==> src/rtl/uart_rx.sv <==
// 8N1 UART receiver with a 16x oversample tick generated as a clock enable.
// Bytes are handed to the consumer on a valid/ack handshake with error flags.
module uart_rx #(
  parameter int CLK_DIV   = 326,
  parameter int DATA_BITS = 8
) (
  input  logic                 sysclk,
  input  logic                 reset,
  input  logic                 rx,
  input  logic                 rx_ack,
  output logic [DATA_BITS-1:0] rx_data,
  output logic                 rx_valid,
  output logic                 framing_err,
  output logic                 overrun_err,
  output logic                 busy
);

  localparam int TW = $clog2(CLK_DIV);

  typedef enum logic [2:0] {
    IDLE, START, DATA, STOP, BREAK
  } state_e;

  state_e               state_q, state_d;
  logic [TW-1:0]        tick_cnt_q, tick_cnt_d;
  logic [3:0]           smp_cnt_q, smp_cnt_d;
  logic [3:0]           bit_cnt_q, bit_cnt_d;
  logic [DATA_BITS-1:0] shift_q, shift_d;
  logic [DATA_BITS-1:0] data_q, data_d;
  logic                 sync1_q, sync2_q;
  logic                 valid_q, valid_d;
  logic                 ferr_q, ferr_d;
  logic                 ovr_q, ovr_d;
  logic                 busy_q, busy_d;
  logic                 tick;
  logic                 rx_s;
  logic                 good;

  assign rx_s = sync2_q;
  assign tick = (tick_cnt_q == TW'(CLK_DIV - 1));

  always_comb begin
    tick_cnt_d = tick ? '0 : tick_cnt_q + 1'b1;
    state_d    = state_q;
    smp_cnt_d  = smp_cnt_q;
    bit_cnt_d  = bit_cnt_q;
    shift_d    = shift_q;
    ferr_d     = 1'b0;
    good       = 1'b0;
    if (tick) begin
      unique case (state_q)
        IDLE: begin
          if (!rx_s) begin
            state_d   = START;
            smp_cnt_d = '0;
          end
        end
        START: begin
          if (smp_cnt_q == 4'd7) begin
            smp_cnt_d = '0;
            bit_cnt_d = '0;
            state_d   = rx_s ? IDLE : DATA;
          end else begin
            smp_cnt_d = smp_cnt_q + 1'b1;
          end
        end
        DATA: begin
          if (smp_cnt_q == 4'd15) begin
            shift_d   = {rx_s, shift_q[DATA_BITS-1:1]};
            smp_cnt_d = '0;
            bit_cnt_d = bit_cnt_q + 1'b1;
            if (bit_cnt_q == 4'(DATA_BITS - 1)) state_d = STOP;
          end else begin
            smp_cnt_d = smp_cnt_q + 1'b1;
          end
        end
        STOP: begin
          if (smp_cnt_q == 4'd15) begin
            smp_cnt_d = '0;
            if (rx_s) begin
              good    = 1'b1;
              state_d = IDLE;
            end else begin
              ferr_d  = 1'b1;
              state_d = BREAK;
            end
          end else begin
            smp_cnt_d = smp_cnt_q + 1'b1;
          end
        end
        BREAK: begin
          if (rx_s) state_d = IDLE;
        end
        default: state_d = IDLE;
      endcase
    end
  end

  // Frame load beats a coincident ack; overrun only when the old byte was unread.
  always_comb begin
    data_d  = data_q;
    valid_d = valid_q;
    ovr_d   = ovr_q;
    if (rx_ack && valid_q) valid_d = 1'b0;
    if (good) begin
      data_d  = shift_q;
      valid_d = 1'b1;
      if (valid_q && !rx_ack) ovr_d = 1'b1;
    end
    busy_d = (state_d != IDLE);
  end

  always_ff @(posedge sysclk or posedge reset) begin
    if (reset) begin
      state_q    <= IDLE;
      tick_cnt_q <= '0;
      smp_cnt_q  <= '0;
      bit_cnt_q  <= '0;
      shift_q    <= '0;
      data_q     <= '0;
      sync1_q    <= 1'b1;
      sync2_q    <= 1'b1;
      valid_q    <= 1'b0;
      ferr_q     <= 1'b0;
      ovr_q      <= 1'b0;
      busy_q     <= 1'b0;
    end else begin
      state_q    <= state_d;
      tick_cnt_q <= tick_cnt_d;
      smp_cnt_q  <= smp_cnt_d;
      bit_cnt_q  <= bit_cnt_d;
      shift_q    <= shift_d;
      data_q     <= data_d;
      sync1_q    <= rx;
      sync2_q    <= sync1_q;
      valid_q    <= valid_d;
      ferr_q     <= ferr_d;
      ovr_q      <= ovr_d;
      busy_q     <= busy_d;
    end
  end

  assign rx_data     = data_q;
  assign rx_valid    = valid_q;
  assign framing_err = ferr_q;
  assign overrun_err = ovr_q;
  assign busy        = busy_q;

endmodule
==> config.mk <==
export PLATFORM = ihp-sg13g2
export DESIGN_NAME = uart_rx
export DESIGN_NICKNAME = d
export VERILOG_FILES = /design/src/rtl/uart_rx.sv
export SDC_FILE = /design/constraint.sdc
export NUM_CORES = 1
export LEC_CHECK = 0
export BUFFER_PORTS_ARGS = -buffer_cell sg13g2_buf_2
export CAP_MARGIN = 25
export CORE_ASPECT_RATIO = 0.6
export CORE_MARGIN = 25
export CORE_UTILIZATION = 25
export DETAILED_ROUTE_END_ITERATION = 16
export PLACE_DENSITY = 0.49
export SYNTH_ARGS = -nofsm -noshare
export SYNTH_HDL_FRONTEND = slang
export SYNTH_SLANG_ARGS = --single-unit
==> constraint.sdc <==
create_clock -name sysclk -period 2.45 [get_ports sysclk]
set_clock_uncertainty 0.1 [all_clocks]
set_input_delay 0.245 -clock sysclk [delete_from_list [all_inputs] [get_ports sysclk]]
set_output_delay 0.245 -clock sysclk [all_outputs]
set_load 0.005 [all_outputs]
After elaboration in Yosys (flattened, before gate mapping)
Cells that the tools add are included.
{"block": "word_totals", "ff_bits": 42, "input_bits": 4, "output_inout_bits": 12, "wordCells": 67}
{"block": "classes", "add_sub_neg": 3, "n_eq_ne": 11, "mux": 28, "reduce_logical": 13}
{"operator": "two-way mux 3 bit", "count": 8}
{"operator": "two-way mux 4 bit", "count": 5}
{"operator": "one-hot mux 3 bit (5 select lines)", "count": 1}
{"operator": "one-hot mux 4 bit (3 select lines)", "count": 1}
{"operator": "two-way mux 1 bit", "count": 10}
{"operator": "adder 9 x 1 -> 9 bit, second input constant", "count": 1}
{"operator": "equality test 9 bit, second input constant", "count": 1}
{"operator": "two-way mux 9 bit", "count": 1}
{"operator": "adder 4 x 1 -> 4 bit, second input constant", "count": 2}
{"operator": "equality test 4 x 3 -> 1 bit, second input constant", "count": 2}
{"operator": "one-hot mux 4 bit (2 select lines)", "count": 1}
{"operator": "equality test 3 x 2 -> 1 bit, second input constant", "count": 2}
{"operator": "inequality test 2 bit, second input constant", "count": 3}
{"operator": "AND reduction 3 bit", "count": 2}
{"operator": "nonzero test 3 bit", "count": 2}
{"operator": "equality test 4 bit, second input constant", "count": 1}
{"operator": "AND reduction 4 bit", "count": 1}
{"operator": "nonzero test 2 bit", "count": 2}
{"operator": "equality test 3 x 1 -> 1 bit, second input constant", "count": 1}
{"operator": "equality test 3 bit, second input constant", "count": 1}
{"operator": "logical NOT 3 bit", "count": 1}
{"operator": "logical AND 1 bit", "count": 2}
{"operator": "two-way mux 2 bit", "count": 1}
{"operator": "AND reduction 2 bit", "count": 1}
{"operator": "2 further kinds", "count": 2}

Longest topological paths before layout
Gate-level depths: netlist of run 1.
{"block": "depth", "word_depth": 6, "mapped_depth": 6}

Worst setup path before layout of run 1
Ideal clock, no wire load.
{"block": "synth_timing", "kind": "reg-to-reg", "startpoint": "register tick_cnt_q[3]", "endpoint": "register bit_cnt_q[3]", "arrival_ns": 1.028, "required_ns": 2.229, "setup_slack_ns": 1.202, "path_stages_with_launch": 7, "n_path_buf": 1, "period_less_slack_ns": 1.248, "path_cell_list": "dfrbpq_1 or4_1 nor4_2 buf_4 nand3b_1 o21ai_1 nand2_1"}
{"block": "synth_via", "elab_chain_len": 2}
{"element": "from (decl)", "line_no": "25", "rtl": "logic [TW-1:0] tick_cnt_q, tick_cnt_d;"}
{"element": "from (signal assigned)", "line_no": "129", "rtl": "tick_cnt_q <= tick_cnt_d;"}
{"element": "equality test 9 bit", "line_no": "40", "rtl": "assign tick = (tick_cnt_q == TW'(CLK_DIV - 1));"}
{"element": "AND reduction 4 bit (no line)"}
{"element": "to (signal assigned)", "line_no": "131", "rtl": "bit_cnt_q <= bit_cnt_d;"}
{"element": "to (decl)", "line_no": "27", "rtl": "logic [3:0] bit_cnt_q, bit_cnt_d;"}
No other way between the ends.
A chain may end at the register's enable or synchronous reset.

Worst setup path after layout of run 1
{"block": "layout_timing", "startpoint": "register smp_cnt_q[1]", "endpoint": "register data_q[4] (netlist: rx_data[4])"}
{"block": "layout_via", "elab_chain_len": 4}
{"element": "from (decl)", "line_no": "26", "rtl": "logic [3:0] smp_cnt_q, smp_cnt_d;"}
{"element": "from (signal assigned)", "line_no": "130", "rtl": "smp_cnt_q <= smp_cnt_d;"}
{"element": "equality test 4 bit", "line_no": "78", "rtl": "if (smp_cnt_q == 4'd15) begin"}
{"element": "two-way mux 1 bit", "line_no": "78"}
{"element": "two-way mux 1 bit", "line_no": "51", "rtl": "unique case (state_q)"}
{"element": "two-way mux 1 bit", "line_no": "50", "rtl": "if (tick) begin"}
{"element": "to (signal assigned)", "line_no": "133", "rtl": "data_q <= data_d;"}
{"element": "to (decl)", "line_no": "29", "rtl": "logic [DATA_BITS-1:0] data_q, data_d;"}
No other way between the ends.

==> metrics, run 1 <==
critical path class=reg -> reg; # clock sinks=42; Metal4 WL=about 21 um; Total GRT Usage=0.0283; dpl hpwl=approximately 4000 um; reg2reg start=smp_cnt_q[1]$_DFFE_PP0P_; Primary FF master, synth=dfrbpq_1; synthesized area=about 3400 sq um; WL final=5370 um; CP required=2410 ps; overall die area=between 20000 and 30000 sq um; CTS tree=done; largest net degree at the start of global routing=9; Max-slew headroom=0.887; core area=~13000 sq um; CTS Root Buffer Type=buf_8; Hold Slack=77.8 ps; first-pass iteration count of the detailed router=4; worst min path class=in -> reg; WL Metal3=roughly 3000 um; Via density=roughly 6.4; first-pass GRT wire length=between 8000 and 9000 um; PD cells=365 nW/um^2; WL/cell=approximately 26 um; TritonCTS buffer count=9; Yosys Warn Count=1; Synth area leader=dfrbpq_1; dominant cells by area after synthesis=dfrbpq_1 60%, mux2_1 8.0%, o21ai_1 4.3%; row count=23; vias=1315; Leak=slightly below 600 nW; n_diodes=0; crit path max fanout=8; share of layout cells above drive strength 1=0.141; worst r2r dst=rx_data[4]$_DFFE_PP0P_; fin crit period=between 1500 and 2000 ps; Hold Crit Depth=2; Least-Margin Pin Slew=between 200 and 300 ps; vias in the first global route=1414; Metal2 WL=2320 um; clock slew at reported path FFs=30 ps; Clk Latency, worst-skew pair=roughly 170 ps; Worst path top cell family by delay=simple AND/OR/NAND/NOR gates; gpl congestion=between 0.4 and 0.5; synth cell count leaders=42 x dfrbpq_1, 16 x nand2_1, 16 x o21ai_1, 15 x mux2_1, 11 x nor2_1; Hold Startpoint=rx; IO buf count=15; post-route ant nets=0; worst vdd ir=around 0.0073 V; max-slew violation total from the final report=0; Worst Hold Path EP=sync1_q$_DFF_PP1_; largest incremental delay on the critical path=~270 ps; slowest stage cell, crit path=nand3_1; outcome=finished, final reports clean; Max-cap violations=0; fin util=0.294; crit path buf inv count=1; CP arrival=between 1500 and 2000 ps; register bit total from synthesis=42; Worst R2R Setup Slack=about 820 ps; grt ovf=0; Post-Synthesis Cells=169; Seq/Total Area, Yosys=0.605; start point of the critical path=smp_cnt_q[1]$_DFFE_PP0P_; Max Root-Sink Buffers=2; CTS Hold Bufs=0; CP cell instances=nand3_1, nor3_1, nand3b_1, buf_1, mux2_1; area delta synth->final=12.4%; initial antenna violation count=0; Tapcells=0; fin nets=206; RSZ-0062 raised after global routing=false; max-fanout violation count=0; cts repair resizes=0; Peak Freq=between 600 and 700 MHz; Die H=~140 um; reg2reg path depth=5; die width=about 200 um; # Post-CTS Setup Buffers=0; H-tree Lvls=3; Final Hold Violating Endpoints=0; Worst Setup Start Kind=flop; Remaining DRCs=0; setup violators final=0; initial core utilization=0.261; syn_nets=between 150 and 200; cell with the most instances after synthesis=dfrbpq_1; final instance area=between 3000 and 4000 sq um; I/O pin count=16; final setup TNS=0 ps; Post-DP Area=approximately 3600 sq um; syn_area_per_cell=just over 20 sq um; Crit. End Element=flop; DRT iter0 DRCs=51; Yosys top cell area share=0.605; fin crit share=0.665; Cell variety after synth=30
[layout by cell type (no fill, tap or decap)]
master,netlist,routed
dfrbpq_1,42,42
nand2_1,16,16
o21ai_1,16,16
inv_1,9,15
mux2_1,15,15
buf_2,1,15
nor2_1,11,11
buf_1,2,11
buf_8,0,9
nand3_1,8,8
nor3_1,6,6
xnor2_1,6,6
a22oi_1,5,5
a21oi_1,4,4
nand3b_1,3,3
nand2b_1,3,3
nand4_1,3,3
nor4_2,2,2
nor2b_1,2,2
and3_1,2,2
and4_1,2,2
xor2_1,2,2
or4_1,1,1
or2_1,1,1
nor3_2,1,1
nor4_1,1,1
or3_2,1,1
and2_1,1,1
or3_1,1,1
nand2_2,1,1
[cells by family (layout without fill, tap and decap cells)]
family / count (synthesis) / after routing / share of synthesized area
and+or+nand+nor: 66 / 66 / 0.187
DFF: 42 / 42 / 0.605
AOI/OAI and AO/OA: 25 / 25 / 0.0692
muxes: 15 / 15 / 0.0800
buffers and inverters: 13 / 50 / 0.0256
xor gates and xnor gates: 8 / 8 / 0.0341
[worst max path at each step]
| stage | slack [ps] | cells after the start | end |
|---|---|---|---|
| after floorplan | 1170 | 1 | bit_cnt_q[0]$_DFFE_PP0P_ |
| after global placement | 750 | 5 | rx_data[6]$_DFFE_PP0P_ |
| after detailed placement | 800 | 5 | rx_data[5]$_DFFE_PP0P_ |
| after CTS | 790 | 5 | rx_data[4]$_DFFE_PP0P_ |
| after global routing | 660 | 5 | rx_data[6]$_DFFE_PP0P_ |
| final | 820 | 5 | rx_data[4]$_DFFE_PP0P_ |
[layer usage]
metal | GRT usage | up-vias | share of wire
Metal4 | 0 | 0 | 0.0039
Metal1 | - | 698 | -
Metal2 | 0.0549 | 611 | 0.43
Metal5 | 0 | - | 0
Metal3 | 0.0576 | 6 | 0.56
[flip-flops by register name, summed over array words and instances, names as in the netlist]
| register | flops |
|---|---|
| rx_valid | 1 |
| tick_cnt_q | 9 |
| sync1_q | 1 |
| bit_cnt_q | 4 |
| smp_cnt_q | 4 |
| shift_q | 8 |
| rx_data | 8 |
| overrun_err | 1 |
| rx_s | 1 |
| state_q | 3 |
| busy | 1 |
| framing_err | 1 |
[power by group]
group	internal, W	total [W]	switching, W
combinational	0.00000371	0.0000141	0.0000104
sequential	0.000919	0.000921	0.00000136
clock	0.000277	0.000461	0.000183
[area by class of cell]
type | count | area, sq um
Timing Repair Buffer | 26 | 216
Fill cell | 858 | 9190
Clock inverter | 6 | 32.7
Multi-Input combinational cell | 114 | 1260
Sequential cell | 42 | 2060
Inverter | 9 | 49.0
Clock buffer | 9 | 212
[metrics by stage]
step / setup WS, ps / cells / power (W)
after floorplan: 1170 / 169 / 0.000937
after global placement: 747 / 191 / 0.000943
after detailed placement: 800 / 191 / 0.000943
after CTS: 788 / 206 / 0.00140
after global routing: 663 / 206 / 0.00143
final: 820 / 206 / 0.00140
Power figures use the tool's default switching activity.
==> run 2, diff against run 1 <==
Settings changed: PLACE_DENSITY 0.49 to 0.5.
Clock period 2.45 ns to 1.35 ns, I/O delays scaled along.
==> metrics, run 2 (synthesis results as in run 1) <==
outcome=finished, final reports clean (unchanged); start point of the critical path=tick_cnt_q[4]$_DFF_PP0_ (was smp_cnt_q[1]$_DFFE_PP0P_); setup violators final=0 (unchanged); fin crit share=0.934 (was 0.665); IO buf count=15 (unchanged); worst min path class=in -> reg (unchanged); share of layout cells above drive strength 1=0.167 (was 0.141); max-fanout violation count=0 (unchanged); reg2reg start=tick_cnt_q[4]$_DFF_PP0_ (was smp_cnt_q[1]$_DFFE_PP0P_); critical path class=reg -> reg (unchanged); gpl congestion=0.482 (was 0.477); die width=201 um (unchanged); final instance area=4100 sq um (was 3830 sq um); Max-cap violations=0 (unchanged); Cells after DPL=213 (was 191); commonest non-fill, non-tap cell in the layout=dfrbpq_1 (unchanged); Least-Margin Pin Slew=230 ps (was 283 ps); first-pass iteration count of the detailed router=4 (unchanged); vias in the first global route=1518 (was 1414); Biggest register=tick_cnt_q (unchanged); I/O pin count=16 (unchanged); Max-slew headroom=0.908 (was 0.887); CTS tree=done (unchanged); Worst Setup Start Kind=flop (unchanged); critical path depth=7 (was 5); Total GRT Usage=0.0300 (was 0.0283); dpl hpwl=4330 um (was 4000 um); fin crit period=1260 ps (was 1630 ps); n_diodes=0 (unchanged); multi-input logic area=1260 sq um (about the same); fin nets=234 (was 206); area delta synth->final=20.3% (was 12.4%); WL final=5810 um (was 5370 um); row count=23 (unchanged); initial core utilization=0.261 (unchanged); DRT iter0 DRCs=37 (was 51); Remaining DRCs=0 (unchanged); Via density=5.94 (was 6.38); overall die area=28200 sq um (unchanged); largest net degree at the start of global routing=9 (unchanged); dpl ws=-10.9 ps (was 800 ps); max reg flops=9 (unchanged); H-tree Lvls=3 (unchanged); reg2reg path depth=7 (was 5); Max Root-Sink Buffers=2 (unchanged); worst vdd ir=0.00582 V (was 0.00733 V); Die H=140 um (unchanged); # clock sinks=42 (unchanged); fin util=0.315 (was 0.294); final worst slack=89.6 ps (was 820 ps); first-pass GRT wire length=9260 um (was 8620 um); grt ovf=0 (unchanged); WL/cell=24.8 um (was 26.1 um); most frequent cells in the layout=42 x dfrbpq_1, 29 x buf_1, 19 x buf_2 (was 42 x dfrbpq_1, 16 x nand2_1, 16 x o21ai_1); CP cell instances=or4_1, nor4_2, buf_4, nand3b_1, buf_4, o21ai_1, nand2_1 (was nand3_1, nor3_1, nand3b_1, buf_1, mux2_1); vias=1391 (was 1315); post-route ant nets=0 (unchanged); register area=2060 sq um (unchanged); crit path buf inv count=2 (was 1); PD cells=620 nW/um^2 (was 365 nW/um^2); CP required=1310 ps (was 2410 ps); CP arrival=1220 ps (was 1590 ps); core area=13000 sq um (unchanged); CP most frequent cell=buf_4; CTS Root Buffer Type=buf_8 (unchanged); fillers=849 (was 858); Final Hold Violating Endpoints=0 (unchanged); slowest stage cell, crit path=or4_1 (was nand3_1); TritonCTS buffer count=9 (unchanged); Tapcells=0 (unchanged); Setup crit end=bit_cnt_q[3]$_DFFE_PP0P_ (was rx_data[4]$_DFFE_PP0P_); Finished Layout Cells=234 (was 206); Worst path top cell family by delay=simple AND/OR/NAND/NOR gates (unchanged); Hold Slack=72.9 ps (was 77.8 ps); initial antenna violation count=0 (unchanged); largest incremental delay on the critical path=210 ps (was 270 ps); Crit. End Element=flop (unchanged); Clk Latency, worst-skew pair=170 ps (about the same); Leak=579 nW (was 593 nW); Peak Freq=793 MHz (was 613 MHz); crit path max fanout=4 (was 8); clock slew at reported path FFs=30 ps (about the same); worst r2r dst=bit_cnt_q[3]$_DFFE_PP0P_ (was rx_data[4]$_DFFE_PP0P_); max-slew violation total from the final report=0 (unchanged); Post-DP Area=3780 sq um (was 3580 sq um); Worst R2R Setup Slack=90 ps (was 820 ps)
## run 2: metrics by stage
stage	total power, W	setup TNS, ps
floorplan	0.00170	0
finish	0.00254	0
detailed placement	0.00172	-12.2
global placement	0.00172	0
global route	0.00260	-0.214
CTS	0.00256	0
## run 2: report_power, final
group	switching, W	internal, W	total [W]
logic	0.0000204	0.0000117	0.0000321
clock network	0.000334	0.000503	0.000837
registers	0.00000189	0.00167	0.00167
total	0.000356	0.00218	0.00254
## run 2: area by class of cell
cell class / instances / area share
Inverter: 9 / 0.0120
Sequential cell: 42 / 0.502
Multi-Input combinational cell: 114 / 0.308
Clock inverter: 6 / 0.00798
Timing Repair Buffer: 54 / 0.117
Clock buffer: 9 / 0.0518
## run 2: layer usage
layer   GRT usage  wire, um
Metal4          0        23
Metal3     0.0633      3240
Metal2     0.0552      2550
Metal5          0         0
## run 2: timing repair
item / in CTS / in global routing
gates cloned: 0 / 0
endpoints found under the setup margin: 3 / 22
setup buffers: 1 / 4
hold buffers: 1 / 0
pin swaps: 0 / 3
endpoints found under the hold margin: 1 / 0
gates resized for setup: 0 / 1
## run 2: how the worst min path moves through the flow
stage,slack (ps),start,cells past startpoint,end
floorplan,80,sync1_q$_DFF_PP1_,0,rx_s$_DFF_PP1_
detailed placement,80,sync1_q$_DFF_PP1_,0,rx_s$_DFF_PP1_
CTS,60,rx_ack,3,overrun_err$_DFFE_PP0P_
finish,70,rx_ack,3,overrun_err$_DFFE_PP0P_
global placement,90,sync1_q$_DFF_PP1_,0,rx_s$_DFF_PP1_
global route,80,rx_ack,3,overrun_err$_DFFE_PP0P_
## run 2: worst register-to-register path, stage by stage (launching register included)
cell and delay (ps):
dfrbpq_1 190, or4_1 210, nor4_2 140, buf_4 150, nand3b_1 90, buf_4 100
o21ai_1 100, nand2_1 60
==> run 3, diff against run 2 <==
Settings changed: PLACE_DENSITY 0.5 to 0.4.
==> metrics, run 3 (synthesis results as in run 1) <==
area delta synth->final=20.6% (was 20.3%); Finished Layout Cells=234 (unchanged); Least-Margin Pin Slew=225 ps (was 230 ps); Die H=140 um (unchanged); IO buf count=15 (unchanged); fin crit period=1310 ps (was 1260 ps); largest incremental delay on the critical path=230 ps (was 210 ps); Post-DP Area=3760 sq um (was 3780 sq um); Clk Latency, worst-skew pair=170 ps (about the same); max-fanout violation count=0 (unchanged); post-route ant nets=0 (unchanged); WL/cell=25.7 um (was 24.8 um); die width=201 um (unchanged); # clock sinks=42 (unchanged); I/O pin count=16 (unchanged); reg2reg path depth=7 (unchanged); RSZ-0062 raised after global routing=true; vias=1431 (was 1391); Max Root-Sink Buffers=2 (unchanged); gpl congestion=0.474 (was 0.482); CP most frequent cell=o21ai_1 (was buf_4); critical path class=reg -> reg (unchanged); H-tree Lvls=3 (unchanged); vias in the first global route=1470 (was 1518); Biggest register=tick_cnt_q (unchanged); Worst Setup Start Kind=flop (unchanged); most frequent cells in the layout=39 x dfrbpq_1, 30 x buf_1, 18 x buf_2 (was 42 x dfrbpq_1, 29 x buf_1, 19 x buf_2); DRT iter0 DRCs=72 (was 37); Max-cap violations=0 (unchanged); Hold Crit Depth=3 (unchanged); clock slew at reported path FFs=30 ps (about the same); fin crit share=0.972 (was 0.934); Total GRT Usage=0.0307 (was 0.0300); worst vdd ir=0.00373 V (was 0.00582 V); CTS Root Buffer Type=buf_8 (unchanged); CP cell instances=or4_1, nor4_2, buf_2, nand3b_1, buf_4, o21ai_1, o21ai_1 (was or4_1, nor4_2, buf_4, nand3b_1, buf_4, o21ai_1, nand2_1); Max-slew headroom=0.910 (was 0.908); Crit. End Element=flop (unchanged); Worst R2R Setup Slack=40 ps (was 90 ps); setup violators final=0 (unchanged); Remaining DRCs=0 (unchanged); Total Power=0.00254 W (about the same); Final Hold Violating Endpoints=0 (unchanged); initial antenna violation count=0 (unchanged); Via density=6.12 (was 5.94); PD cells=619 nW/um^2 (was 620 nW/um^2); CP arrival=1260 ps (was 1220 ps); overall die area=28200 sq um (unchanged); critical path depth=7 (unchanged); first-pass iteration count of the detailed router=4 (unchanged); share of layout cells above drive strength 1=0.171 (was 0.167); Leak=580 nW (was 579 nW); final instance area=4100 sq um (about the same); crit path buf inv count=2 (unchanged); outcome=finished, final reports clean (unchanged); initial core utilization=0.261 (unchanged); worst min path class=in -> reg (unchanged); slowest stage cell, crit path=or4_1 (unchanged); Peak Freq=762 MHz (was 793 MHz); max-slew violation total from the final report=0 (unchanged); CP required=1300 ps (was 1310 ps); fin nets=234 (unchanged); TritonCTS buffer count=9 (unchanged); dpl hpwl=4590 um (was 4330 um); crit path max fanout=6 (was 4); Worst path top cell family by delay=simple AND/OR/NAND/NOR gates (unchanged); first-pass GRT wire length=9520 um (was 9260 um); row count=23 (unchanged); core area=13000 sq um (unchanged); max reg flops=9 (unchanged); Hold Slack=73.3 ps (was 72.9 ps); n_diodes=0 (unchanged); largest net degree at the start of global routing=9 (unchanged); WL final=6010 um (was 5810 um); commonest non-fill, non-tap cell in the layout=dfrbpq_1 (unchanged); grt ovf=0 (unchanged); CTS tree=done (unchanged); Tapcells=0 (unchanged); Cells after DPL=211 (was 213)
==> run 3: tightest hold or removal path, stage by stage <==
cell	delay, ps
buf_2	50
nand2b_1	70
nand2_1	50
==> run 3: metrics by stage <==
stage / setup TNS (ps) / setup WS (ps) / utilization
4_1_cts: 0 / 25.8 / 0.310
3_5_place_dp: -18.6 / -12.5 / 0.289
2_1_floorplan: 0 / 102 / -
3_3_place_gp: 0 / 21.6 / 0.289
6_report: 0 / 38.4 / 0.315
5_1_grt: -92.2 / -38.8 / 0.315
==> run 3: final cells by class <==
class | instances | area (sq um)
Clock buffer | 9 | 212
Clock inverter | 6 | 32.7
Fill cell | 844 | 8920
Inverter | 9 | 49.0
Multi-Input combinational cell | 114 | 1260
Sequential cell | 42 | 2060
Timing Repair Buffer | 54 | 488
==> run 3: worst paths after layout <==
path                                         startpoint                  endpoint
worst max register to register  tick_cnt_q[4]$_DFF_PP0_  bit_cnt_q[1]$_DFFE_PP0P_
worst max-delay path            tick_cnt_q[4]$_DFF_PP0_  bit_cnt_q[1]$_DFFE_PP0P_
max in group asynchronous                         reset            busy$_DFF_PP0_
worst min-delay path                             rx_ack      rx_valid$_DFFE_PP0P_
min in group asynchronous                         reset    shift_q[7]$_DFFE_PP0P_
worst min register to register        sync1_q$_DFF_PP1_            rx_s$_DFF_PP1_
==> run 3: power breakdown <==
group / total, W / internal, W / switching, W
sequential: 0.00167 / 0.00167 / 0.00000209
clock: 0.000838 / 0.000503 / 0.000335
combinational: 0.0000315 / 0.0000118 / 0.0000197
==> run 3: what timing repair did <==
item	in CTS	in global routing
endpoints found under the setup margin	2	22
resized for setup	0	6
endpoints found under the hold margin	1	0
setup buffers	1	6
hold buffers	1	0
cloned	0	0
pin swaps	1	10
==> run 3: layer usage <==
layer | routed length [um] | GRT usage | vias to the layer above
Metal1 | - | - | 756
Metal2 | 2960 | 0.0693 | 655
Metal3 | 2940 | 0.0549 | 20
Metal4 | 100 | 0 | 0
Metal5 | 0 | 0 | -
